### src/rtl/keypad_matrix_scan.sv
`default_nettype none
// ============================================================================
//  Module      : keypad_matrix_scan
//  Description : 4x4 active-low matrix keypad scanner. Drives one column low
//                at a time, samples the synchronized rows, and debounces all
//                16 keys independently over whole scan frames. Emits a debounced
//                level vector and a one-cycle press pulse per key.
//                Optional auto-repeat of held keys: define KEYPAD_REPEAT_EN.
//  Revision    : 1.0 - initial release
// ============================================================================
module keypad_matrix_scan #(
    parameter int SCAN_DIV        = 5000,
    parameter int DEBOUNCE_FRAMES = 4,
    parameter int REPEAT_DELAY    = 32,
    parameter int REPEAT_RATE     = 8
) (
    input  logic        clk,
    input  logic        rst_n,
    input  logic [3:0]  row_in,
    output logic [3:0]  col_out,
    output logic [15:0] key_pulse,
    output logic [15:0] key_state
);

    localparam int         c_cnt_w     = $clog2(SCAN_DIV);
    localparam logic [1:0] c_col0      = 2'd0;
    localparam logic [1:0] c_col1      = 2'd1;
    localparam logic [1:0] c_col2      = 2'd2;
    localparam logic [1:0] c_col3      = 2'd3;
    localparam logic [4:0] c_deb_limit = 5'(DEBOUNCE_FRAMES);

    // Reject parameter values the scan and debounce logic cannot honour
    generate
        if (SCAN_DIV < 4) begin : g_chk_scan_div
            $error("keypad_matrix_scan: SCAN_DIV must be >= 4");
        end
        if (DEBOUNCE_FRAMES < 2 || DEBOUNCE_FRAMES > 15) begin : g_chk_debounce
            $error("keypad_matrix_scan: DEBOUNCE_FRAMES must be 2..15");
        end
        if (REPEAT_DELAY < 1 || REPEAT_RATE < 1 || REPEAT_DELAY + REPEAT_RATE > 255) begin : g_chk_repeat
            $error("keypad_matrix_scan: REPEAT_DELAY + REPEAT_RATE must fit in 8 bits");
        end
    endgenerate

    logic [3:0]         r_row_meta;
    logic [3:0]         r_row_sync;
    logic [c_cnt_w-1:0] r_scan_cnt;
    logic [1:0]         r_col;
    logic [3:0]         r_col_out;
    logic [15:0]        r_raw;
    logic               r_frame_done;
    logic [15:0]        r_key_state;
    logic [15:0]        r_key_pulse;
    logic [3:0]         r_cnt [16];

    logic               w_scan_last;
    logic [15:0]        w_state_nxt;
    logic [15:0]        w_press;
    logic [3:0]         w_cnt_nxt [16];

`ifdef KEYPAD_REPEAT_EN
    localparam logic [7:0] c_rpt_delay  = 8'(REPEAT_DELAY);
    localparam logic [7:0] c_rpt_period = 8'(REPEAT_DELAY + REPEAT_RATE);
    logic [7:0]         r_rpt_cnt;
    logic [7:0]         w_rpt_inc;
    assign w_rpt_inc = r_rpt_cnt + 8'd1;
`endif

    assign w_scan_last = (r_scan_cnt == c_cnt_w'(SCAN_DIV - 1));
    assign col_out     = r_col_out;
    assign key_pulse   = r_key_pulse;
    assign key_state   = r_key_state;

    // Two-flop synchronizer for the asynchronous row inputs
    always_ff @(posedge clk) begin
        if (!rst_n) begin
            r_row_meta <= 4'h0;
            r_row_sync <= 4'h0;
        end else begin
            r_row_meta <= row_in;
            r_row_sync <= r_row_meta;
        end
    end

    // Column scan FSM: hold each column for SCAN_DIV cycles, sample rows at the end
    always_ff @(posedge clk) begin
        if (!rst_n) begin
            r_scan_cnt   <= '0;
            r_col        <= c_col0;
            r_col_out    <= 4'b1110;
            r_raw        <= 16'h0000;
            r_frame_done <= 1'b0;
        end else begin
            r_frame_done <= 1'b0;
            if (w_scan_last) begin
                r_scan_cnt <= '0;
                case (r_col)
                    c_col0: begin
                        r_raw[3:0]  <= ~r_row_sync;
                        r_col       <= c_col1;
                        r_col_out   <= 4'b1101;
                    end
                    c_col1: begin
                        r_raw[7:4]  <= ~r_row_sync;
                        r_col       <= c_col2;
                        r_col_out   <= 4'b1011;
                    end
                    c_col2: begin
                        r_raw[11:8] <= ~r_row_sync;
                        r_col       <= c_col3;
                        r_col_out   <= 4'b0111;
                    end
                    c_col3: begin
                        // Last column of the frame: raw is now complete
                        r_raw[15:12] <= ~r_row_sync;
                        r_col        <= c_col0;
                        r_col_out    <= 4'b1110;
                        r_frame_done <= 1'b1;
                    end
                    default: begin
                        r_col     <= c_col0;
                        r_col_out <= 4'b1110;
                    end
                endcase
            end else begin
                r_scan_cnt <= r_scan_cnt + 1'b1;
            end
        end
    end

    // Per-key debounce decision: count consecutive disagreeing frames
    always_comb begin
        w_state_nxt = r_key_state;
        for (int k = 0; k < 16; k++) begin
            w_cnt_nxt[k] = r_cnt[k];
            if (r_raw[k] == r_key_state[k]) begin
                w_cnt_nxt[k] = 4'd0;
            end else if (({1'b0, r_cnt[k]} + 5'd1) == c_deb_limit) begin
                w_state_nxt[k] = ~r_key_state[k];
                w_cnt_nxt[k]   = 4'd0;
            end else begin
                w_cnt_nxt[k] = r_cnt[k] + 4'd1;
            end
        end
        w_press = w_state_nxt & ~r_key_state;
    end

    // Commit debounce results once per frame and generate press pulses
    always_ff @(posedge clk) begin
        if (!rst_n) begin
            r_key_state <= 16'h0000;
            r_key_pulse <= 16'h0000;
            for (int k = 0; k < 16; k++) begin
                r_cnt[k] <= 4'd0;
            end
`ifdef KEYPAD_REPEAT_EN
            r_rpt_cnt <= 8'd0;
`endif
        end else begin
            r_key_pulse <= 16'h0000;
            if (r_frame_done) begin
                r_key_state <= w_state_nxt;
                r_cnt       <= w_cnt_nxt;
`ifdef KEYPAD_REPEAT_EN
                // Shared repeat timer restarts on any new press or when nothing is held
                if ((|w_press) || (w_state_nxt == 16'h0000)) begin
                    r_rpt_cnt   <= 8'd0;
                    r_key_pulse <= w_press;
                end else if (w_rpt_inc == c_rpt_delay) begin
                    r_rpt_cnt   <= w_rpt_inc;
                    r_key_pulse <= w_state_nxt;
                end else if (w_rpt_inc == c_rpt_period) begin
                    r_rpt_cnt   <= c_rpt_delay;
                    r_key_pulse <= w_state_nxt;
                end else begin
                    r_rpt_cnt   <= w_rpt_inc;
                end
`else
                r_key_pulse <= w_press;
`endif
            end
        end
    end

endmodule
`default_nettype wire

### config.mk
export PLATFORM = ihp-sg13g2
export DESIGN_NAME = keypad_matrix_scan
export DESIGN_NICKNAME = d
export VERILOG_FILES = /design/src/rtl/keypad_matrix_scan.sv
export SDC_FILE = /design/constraint.sdc
export NUM_CORES = 1
export LEC_CHECK = 0
export BUFFER_PORTS_ARGS = -buffer_cell sg13g2_buf_2
export CORE_AREA = 18 18 179 182
export DETAILED_ROUTE_END_ITERATION = 10
export DIE_AREA = 0 0 197 200
export GPL_TIMING_DRIVEN = 0
export PLACE_DENSITY = 0.67
export SETUP_SLACK_MARGIN = 0.3
export SKIP_LAST_GASP = 1
export SLEW_MARGIN = 25
export SYNTH_ARGS = -nofsm -noshare
export SYNTH_HDL_FRONTEND = slang
export SYNTH_SLANG_ARGS = --single-unit
### constraint.sdc
create_clock -name clk -period 3.11 [get_ports clk]
set_input_delay 0.622 -clock clk [delete_from_list [all_inputs] [get_ports clk]]
set_output_delay 0.622 -clock clk [all_outputs]
set_load 0.05 [all_outputs]
==> run metrics, run 1 <==
outcome finished with violations; GR Util All Layers ~8.5%; hold_sp r_row_meta[2]$_SDFF_PN0_; post-synthesis sequential area ratio 54.0%; critical path startpoint category flip-flop; Resize count post-CTS 0; vias in the first global route approximately 5600; die extent in y 200 µm; largest family of logic cells by synthesized area simple AND/OR/NAND/NOR gates; setup TNS 0 ps; measured slew at the worst slew-check pin 372 ps; cell area after layout around 16000 µm²; area grow syn2layout 24.6%; Clock Sinks 140; RSZ-0062 raised after global routing no; most instantiated cells after synthesis dfrbpq_1 (140), nor2_1 (81), and2_1 (63); sequence of cells on the critical path buf_2 > buf_2 > buf_1 > nand2_1 > buf_2 > buf_1 > nor4_1; initial antenna violation count 0; CP dominant cell by count buf_2; initial core utilization between 40 and 50%; Synth Flop Type dfrbpq_1; Final setup viols 0; DR iter-0 viols roughly 300; cts bufs inserted 49; row count between 40 and 50; # Max-Cap Violations 0; H-tree Lvls 5; Slew Limit Fails 0; Multi-input gate area approximately 5300 µm²; Peak VDD IR ~4600 µV; CP Max Fanout 8; I/O Buffers 40; Compound-Gate Fraction of Synth Area under 10%; # diodes 0; Synth top area share between 50 and 60%; clock skew about 9 ps; Synth area leader dfrbpq_1; Slowest-stage cell, CP nand2_1; fill cell count about 1400; maximum root-to-sink buffer count 3; Post-route DRC 0; core area approximately 26000 µm²; total routed wirelength ~24 mm; largest net degree at the start of global routing 17; fraction of synthesized area in multiplexers between 4 and 5%; die width ~200 µm; Synth area leaders dfrbpq_1 (54%), mux2_1 (4.7%), nor2_1 (4.6%); crit path time final roughly 1900 ps; Clock Latency Late Sink between 300 and 400 ps; Area after DPL approximately 14000 µm²; Register Area just under 7000 µm²; Crit Path Class reg -> reg; Synth Area per Inst between 15 and 20 µm²; final critical-path share of the clock period approximately three fifths; synthesized area around 13000 µm²; worst r2r dst key_pulse[12]$_SDFF_PN0_; Post-CTS Setup Repair Bufs 0; antenna-violating nets left 0; DR vias ~5600; worst endpoint required time roughly 3300 ps; fmax between 0.5 and 0.6 GHz; PwrDens 296 nW/µm²; top-count cell post-synth dfrbpq_1; Max stage delay on crit path 350 ps; clk root buf buf_8; R2R Setup Slk between 1000 and 1500 ps; grt ovf 0; Tap Count 0; Final Hold Fails 0; layout net count between 900 and 1000; Hold Crit Endpoint r_row_sync[2]$_SDFF_PN0_; Crit path arrival time just over 2000 ps; Netlist cell types 32; Slew HR a little under nine tenths; Worst Reg-to-Reg Cells 7; DR pass1 iterations 5; Final GP Congestion about 0.5; CTS Hold Bufs 0; Yosys Warn Count 1; Hold Path Depth 1; failing checks max-fanout violations; Leak between 700 and 800 nW; dpl hpwl roughly 18 mm; RR Startpoint r_frame_done$_SDFF_PN0_; Mapped Cells just over 700; max-fanout violation count 1; Via density 5.63; Worst setup EP type flip-flop; Simple-Gate Fraction of Synth Area 23.6%; layout cell share with drive strength beyond 1 between 10% and 20%; drt wl/cell about 25 µm; post-synthesis register bit count 140; Clk pin slew, worst setup/hold paths approximately 30 ps; die area 39400 µm²; I/O pins 42; worst hold-check path type reg -> reg; CTS tree done; first-pass GRT wire length 38.0 mm; xor/xnor share of the synthesized area 3.88%
## sequential cells by signal, indices dropped and copies added (netlist names)
name	cells
r_cnt	64
key_pulse	16
key_state	16
r_raw	16
r_scan_cnt	13
col_out	4
r_row_meta	4
r_row_sync	4
r_col	2
r_frame_done	1
## per-stage QoR
| stage | hold WS [ps] | utilization, % | power, mW | cells | setup WS [ps] |
|---|---|---|---|---|---|
| floorplan | 249 | - | 2.50 | 862 | 1820 |
| global placement | 252 | 54.0 | 2.52 | 902 | 1430 |
| detailed placement | 253 | 54.7 | 2.52 | 928 | 1060 |
| CTS | 259 | 60.8 | 4.71 | 989 | 1240 |
| global route | 262 | 60.8 | 4.81 | 989 | 1110 |
| finish | 258 | 60.8 | 4.69 | 989 | 1250 |
## worst max-delay path by stage
stage                                       start  slack, ps                  endpoint
final                     r_frame_done$_SDFF_PN0_       1250  key_pulse[12]$_SDFF_PN0_
after global routing      r_frame_done$_SDFF_PN0_       1110  key_pulse[12]$_SDFF_PN0_
after CTS                 r_frame_done$_SDFF_PN0_       1240  key_pulse[12]$_SDFF_PN0_
after detailed placement                    rst_n       1060    r_cnt[35]$_SDFFE_PN0P_
after global placement                      rst_n       1430    r_cnt[31]$_SDFFE_PN0P_
after floorplan                             rst_n       1820    r_cnt[15]$_SDFFE_PN0P_
## critical path: cells and delay by family, from the launching register on
family                 cells  cell delay (ps)
AND/OR/NAND/NOR            2              590
buffers and inverters      5              930
flip-flops                 1              170
## power breakdown
part | internal (mW) | switching (mW)
clock network | 1.53 | 0.650
logic | 0.0109 | 0.0481
registers | 2.44 | 0.00268
total | 3.99 | 0.701
## cell type report
| type | instances | share of cell area, % |
|---|---|---|
| tie | 140 | 6.42 |
| inverter | 18 | 0.630 |
| clock buffer | 49 | 9.50 |
| buffer | 54 | 2.99 |
| sequential | 140 | 43.3 |
| timing repair buffer | 66 | 3.48 |
| clock inverter | 12 | 0.413 |
| multi-input combinational | 510 | 33.3 |
## cell families after synthesis
family | after synthesis
buffers and inverters | 72
DFF | 140
muxes | 33
AOI/OAI and AO/OA | 117
and+or+nand+nor | 326
other | 1
xor gates and xnor gates | 34
## routing by layer
| layer | global-route usage [%] | wire, µm |
|---|---|---|
| Metal2 | 22.4 | 13400 |
| Metal3 | 12.8 | 10100 |
| Metal4 | 0.230 | 911 |
| Metal5 | 0 | 0 |
## cells in the final DEF (no fill, tap or decap), types with 22 or more instances in the layout
cell type / count
buf_8: 33
dfrbpq_1: 140
buf_1: 64
a22oi_1: 34
nor2_1: 81
mux2_1: 33
inv_1: 29
tiehi: 140
xnor2_1: 26
and2_1: 63
nor4_1: 22
nor2b_1: 24
buf_2: 52
nor3_1: 48
o21ai_1: 46
No activity file was read; power rests on OpenSTA's default activity.
==> inputs of run 2 (changes only) <==
==> constraint.sdc (replaced) <==
create_clock -name clk -period 1.8 [get_ports clk]
set_input_delay 0.36 -clock clk [delete_from_list [all_inputs] [get_ports clk]]
set_output_delay 0.36 -clock clk [all_outputs]
set_load 0.05 [all_outputs]
==> run metrics, run 2 (synthesis results as in run 1) <==
Final setup viols 0 (unchanged); Tap Count 0 (unchanged); layout cell share with drive strength beyond 1 12.0% (+0.80 points); drt wl/cell 24.7 µm (about the same); CP Max Fanout 8 (unchanged); I/O pins 42 (unchanged); row count 43 (unchanged); I/O Buffers 40 (unchanged); crit path time final 1390 ps (-467 ps); Top reg by flops r_cnt; fmax 0.719 GHz (+34%); Metal3 WL post-DR 10.1 mm (+0.21%); DR vias 5556 (-0.25%); CTS tree done; Logic pwr share 1.3% (about the same); worst hold-check path type in -> reg; Clk pin slew, worst setup/hold paths 20 ps (about the same); Peak VDD IR 12000 µV (+160%); clk root buf buf_8; DR pass1 iterations 4 (-1); max-fanout violation count 1 (unchanged); Register Area 6860 µm² (unchanged); H-tree Lvls 5 (unchanged); GR Util All Layers 8.55% (about the same); fill cell count 1360 (-0.22%); Tot Pwr 8.11 mW (+73%); cell area after layout 15900 µm² (+0.15%); maximum root-to-sink buffer count 3 (unchanged); die area 39400 µm² (unchanged); dpl hpwl 17.7 mm (unchanged); die extent in y 200 µm (unchanged); first-pass GRT wire length 38.1 mm (about the same); Internal 6.89 mW (+73%); die width 197 µm (unchanged); Net Sw Power 1.22 mW (+74%); Via density 5.61 (-0.35%); clock skew 8.89 ps (-0.0926 ps); Post-route DRC 0 (unchanged); outcome finished with violations; vias in the first global route 5616 (+0.089%); DR iter-0 viols 366 (+25%); measured slew at the worst slew-check pin 376 ps (+3.93 ps); Final GP Congestion 0.487 (unchanged); total routed wirelength 24.4 mm (+0.20%); wl on Metal2 13.6 mm (+1.7%); max reg flops 64 (unchanged); Worst setup EP type flip-flop; largest net degree at the start of global routing 17 (unchanged); Metal4 Wirelength 674 µm (-26%); Area after DPL 14300 µm² (unchanged); layout net count 986 (+0.10%); Slew HR 85.0% (-0.16 points); Clk network pwr share 46.6% (about the same); Final Hold Fails 0 (unchanged); top routing layer in use Metal5; core area 26100 µm² (unchanged); PwrDens 511 nW/µm² (+73%); antenna-violating nets left 0 (unchanged); area grow syn2layout 24.8%; Slew Limit Fails 0 (unchanged); critical path startpoint category flip-flop; Leak 727 nW (about the same); pre-CTS WS -64.9 ps (-1130 ps); Crit Path Class reg -> reg; setup ws final 409 ps (-843 ps); Crit path arrival time 1640 ps (-410 ps); RSZ-0062 raised after global routing no; register share of total power 52.1% (about the same); grt ovf 0 (unchanged); final critical-path share of the clock period 77.3% (+18 points); Multi-input gate area 5270 µm² (about the same); Clock Sinks 140 (unchanged); initial core utilization 48.8% (unchanged); minimum hold slack 146 ps (-112 ps); initial antenna violation count 0 (unchanged); cts bufs inserted 49 (unchanged); failing checks max-fanout violations; worst endpoint required time 2050 ps (-1260 ps); Switching Share 15.0% (+0.065 points); # Max-Cap Violations 0 (unchanged); Clock Latency Late Sink 370 ps (about the same); commonest cells after routing, fill and taps aside dfrbpq_1 (140), tiehi (140), nor2_1 (81); # diodes 0 (unchanged)
[run 2: worst max-delay path: stages (launching register included)]
cell and delay [ps]:
dfrbpq_1 170, buf_2 150, inv_2 110, buf_2 130
buf_1 230, nor3_1 200, mux2_1 200, and2_1 80
[run 2: power by group through the flow]
stage	Combinational, mW	Sequential [mW]	Clock (mW)
floorplan	0.0626	4.26	0
global placement	0.0899	4.26	0
detailed placement	0.0987	4.26	0
CTS	0.0993	4.22	3.82
global route	0.120	4.22	3.97
finish	0.102	4.22	3.78
[run 2: cell type report]
type                            count  area share (%)
Inverter                           18           0.629
Multi-Input combinational cell    510            33.2
Buffer                             54            2.99
Clock buffer                       49            9.49
Clock inverter                     12           0.412
Timing Repair Buffer               67            3.60
Sequential cell                   140            43.2
Tie cell                          140            6.41
[run 2: stage by stage]
| stage | instances | util, % | TNS [ps] |
|---|---|---|---|
| after CTS | 990 | 60.8 | 0 |
| final | 990 | 60.9 | 0 |
| after floorplan | 862 | - | 0 |
| after global placement | 902 | 54.0 | 0 |
| after detailed placement | 928 | 54.7 | -126 |
| after global routing | 990 | 60.9 | 0 |
[run 2: per-layer routing]
metal	vias up	GRT usage [%]
Metal4	3	0.230
Metal2	2465	22.4
Metal1	2991	-
Metal3	97	12.8
Metal5	-	0
[run 2: final timing paths]
| kind | from | end | slack, ps | depth (start not counted) |
|---|---|---|---|---|
| worst max-delay path | r_frame_done$_SDFF_PN0_ | key_state[12]$_SDFFE_PN0P_ | 410 | 7 |
| worst min-delay path | row_in[1] | r_row_meta[1]$_SDFF_PN0_ | 150 | 2 |
| worst max register to register | r_frame_done$_SDFF_PN0_ | key_state[12]$_SDFFE_PN0P_ | 410 | 7 |
| worst min register to register | r_row_meta[2]$_SDFF_PN0_ | r_row_sync[2]$_SDFF_PN0_ | 260 | 1 |
[run 2: repair_timing]
item                                    CTS  global route
hold buffers                              0             0
setup buffers                             1             0
endpoints found under the setup margin   22             6
gates resized for setup                   5             3
pin swaps                                 1             0
cloned                                    0             0
==> inputs of run 3 (changes only) <==
==> constraint.sdc (replaced) <==
create_clock -name clk -period 1.33 [get_ports clk]
set_input_delay 0.266 -clock clk [delete_from_list [all_inputs] [get_ports clk]]
set_output_delay 0.266 -clock clk [all_outputs]
set_load 0.05 [all_outputs]
==> run metrics, run 3 (synthesis results as in run 1) <==
outcome finished with violations; failing checks max-fanout violations; commonest non-fill, non-tap cell in the layout tiehi; Clk pin slew, worst setup/hold paths 30 ps (about the same); sequence of cells on the critical path and3_2 > buf_16 > nand2b_2 > nor4_2 > buf_2 > mux2_1; Net Sw Power 1.66 mW (+36%); PwrDens 642 nW/µm² (+26%); maximum root-to-sink buffer count 3 (unchanged); Hold Path Depth 2 (unchanged); Slew HR 88.9% (+3.9 points); Post-route DRC 0 (unchanged); # diodes 0 (unchanged); layout cell share with drive strength beyond 1 20.7% (+8.7 points); register share of total power 52.0% (about the same); Top reg by flops r_cnt; Switching Share 15.1% (+0.061 points); Crit path arrival time 1360 ps (-280 ps); antenna-violating nets left 0 (unchanged); wl on Metal2 14.2 mm (+4.6%); Hold Crit Endpoint r_row_meta[2]$_SDFF_PN0_; RSZ-0062 raised after global routing yes; core area 26100 µm² (unchanged); R2R Setup Slk 220 ps (-190 ps); # Max-Cap Violations 0 (unchanged); H-tree Lvls 5 (unchanged); Area after DPL 14300 µm² (about the same); Clk network pwr share 46.6% (about the same); DR pass1 iterations 4 (unchanged); max-fanout violation count 1 (unchanged); Tap Count 0 (unchanged); Top delay family on crit path simple AND/OR/NAND/NOR gates; Metal4 Wirelength 697 µm (+3.4%); Multi-input gate area 5470 µm² (+3.8%); largest net degree at the start of global routing 17 (unchanged); Slew Limit Fails 0 (unchanged); Final Hold Fails 0 (unchanged); first-pass GRT wire length 38.6 mm (+1.5%); CTS tree done; Peak VDD IR 8250 µV (-31%); grt ovf 0 (unchanged); setup TNS 0 ps (unchanged); Leak 690 nW (-5.1%); die extent in y 200 µm (unchanged); CP Max Fanout 4 (-4); cell area after layout 17100 µm² (+8.1%); final critical-path share of the clock period 83.6% (+6.3 points); Register Area 6910 µm² (+0.69%); pre-CTS WS -582 ps (-517 ps); drt wl/cell 24.9 µm (+1.0%); crit path time final 1110 ps (-279 ps); die area 39400 µm² (unchanged); cts bufs inserted 49 (unchanged); I/O Buffers 40 (unchanged); clk root buf buf_8; WP buf/inv 2 (-2); worst endpoint required time 1580 ps (-470 ps); max reg flops 64 (unchanged); Final GP Congestion 0.481 (-1.2%); Slowest-stage cell, CP dfrbpq_2; clock skew 6.29 ps (-2.60 ps); fill cell count 1219 (-10%); Finished Layout Cells 1024 (+3.4%); measured slew at the worst slew-check pin 279 ps (-97.5 ps); Final Util 65.8% (+4.9 points); Tot Pwr 11.0 mW (+36%); Worst setup EP type flip-flop; total routed wirelength 25.5 mm (+4.5%); die width 197 µm (unchanged); fmax 0.900 GHz (+25%); GR Util All Layers 8.78% (+0.23 points); Via density 5.69 (+1.4%); row count 43 (unchanged); setup ws final 219 ps (-191 ps); Clock Latency Late Sink 370 ps (about the same); Worst Reg-to-Reg Cells 6 (-1); DR iter-0 viols 362 (-1.1%); Metal3 WL post-DR 10.6 mm (+4.7%); initial core utilization 48.8% (unchanged); vias in the first global route 5704 (+1.6%); I/O pins 42 (unchanged); dpl cells 928 (unchanged); Crit Path Class reg -> reg; Max stage delay on crit path 190 ps (-40 ps); initial antenna violation count 0 (unchanged); area grow syn2layout 34.9%; Final setup viols 0 (unchanged); RR Startpoint r_scan_cnt[1]$_SDFF_PP0_; layout net count 1020 (+3.4%); Clock Sinks 140 (unchanged); hold_sp row_in[2]; worst hold-check path type in -> reg; minimum hold slack 48.2 ps (-98.3 ps); Logic pwr share 1.4% (about the same); dpl hpwl 17.3 mm (-2.0%); CTS Hold Bufs 0 (unchanged); DR vias 5825 (+4.8%); critical path startpoint category flip-flop; Internal 9.34 mW (+36%); worst r2r dst r_raw[5]$_SDFFE_PN0P_; commonest cells after routing, fill and taps aside tiehi (140), dfrbpq_1 (114), nor2_1 (70)
## run 3: changes by cell type in the layout (fill, tap and decap cells not counted), moves of 11 or more
cell | previous run | this run
dfrbpq_2 | 0 | 26
buf_8 | 33 | 69
buf_2 | 59 | 47
nor2_1 | 81 | 70
dfrbpq_1 | 140 | 114
nor2_2 | 0 | 11
## run 3: timing repair
action | in CTS | in global routing
pin swaps | 12 | 31
gates resized for setup | 115 | 68
endpoints found under the setup margin | 141 | 122
setup buffers | 22 | 13
## run 3: worst max-delay path by stage
stage                                         from                 endpoint  slack, ps  cells past startpoint
after floorplan           r_scan_cnt[0]$_SDFF_PP0_    r_raw[4]$_SDFFE_PN0P_        280                      5
after global placement     r_frame_done$_SDFF_PN0_  key_pulse[9]$_SDFF_PN0_       -150                      5
after detailed placement   r_frame_done$_SDFF_PN0_  key_pulse[9]$_SDFF_PN0_       -580                      7
after CTS                 r_scan_cnt[2]$_SDFF_PP0_    r_raw[7]$_SDFFE_PN0P_        270                      6
after global routing      r_scan_cnt[8]$_SDFF_PP0_    r_raw[5]$_SDFFE_PN0P_        160                      6
final                     r_scan_cnt[1]$_SDFF_PP0_    r_raw[5]$_SDFFE_PN0P_        220                      6
## run 3: final cells by class
cell class,count,area share (%)
inverter,18,0.603
tie,140,5.93
timing repair buffer,101,8.17
clock buffer,49,8.78
sequential,140,40.3
multi-input combinational,510,31.9
clock inverter,12,0.381
buffer,54,3.94
## run 3: power by group through the flow
stage | Clock, mW | Sequential [mW] | Combinational, mW
floorplan | 0 | 5.76 | 0.0848
global placement | 0 | 5.76 | 0.122
detailed placement | 0 | 5.77 | 0.133
CTS | 5.17 | 5.72 | 0.144
global route | 5.39 | 5.72 | 0.180
finish | 5.12 | 5.72 | 0.156
## run 3: per-layer routing
| layer | track usage, % | vias up | share of wire (%) |
|---|---|---|---|
| Metal1 | - | 3066 | - |
| Metal2 | 23.1 | 2650 | 56 |
| Metal3 | 13.2 | 109 | 42 |
| Metal4 | 0.0460 | 0 | 2.7 |
| Metal5 | 0 | - | 0 |
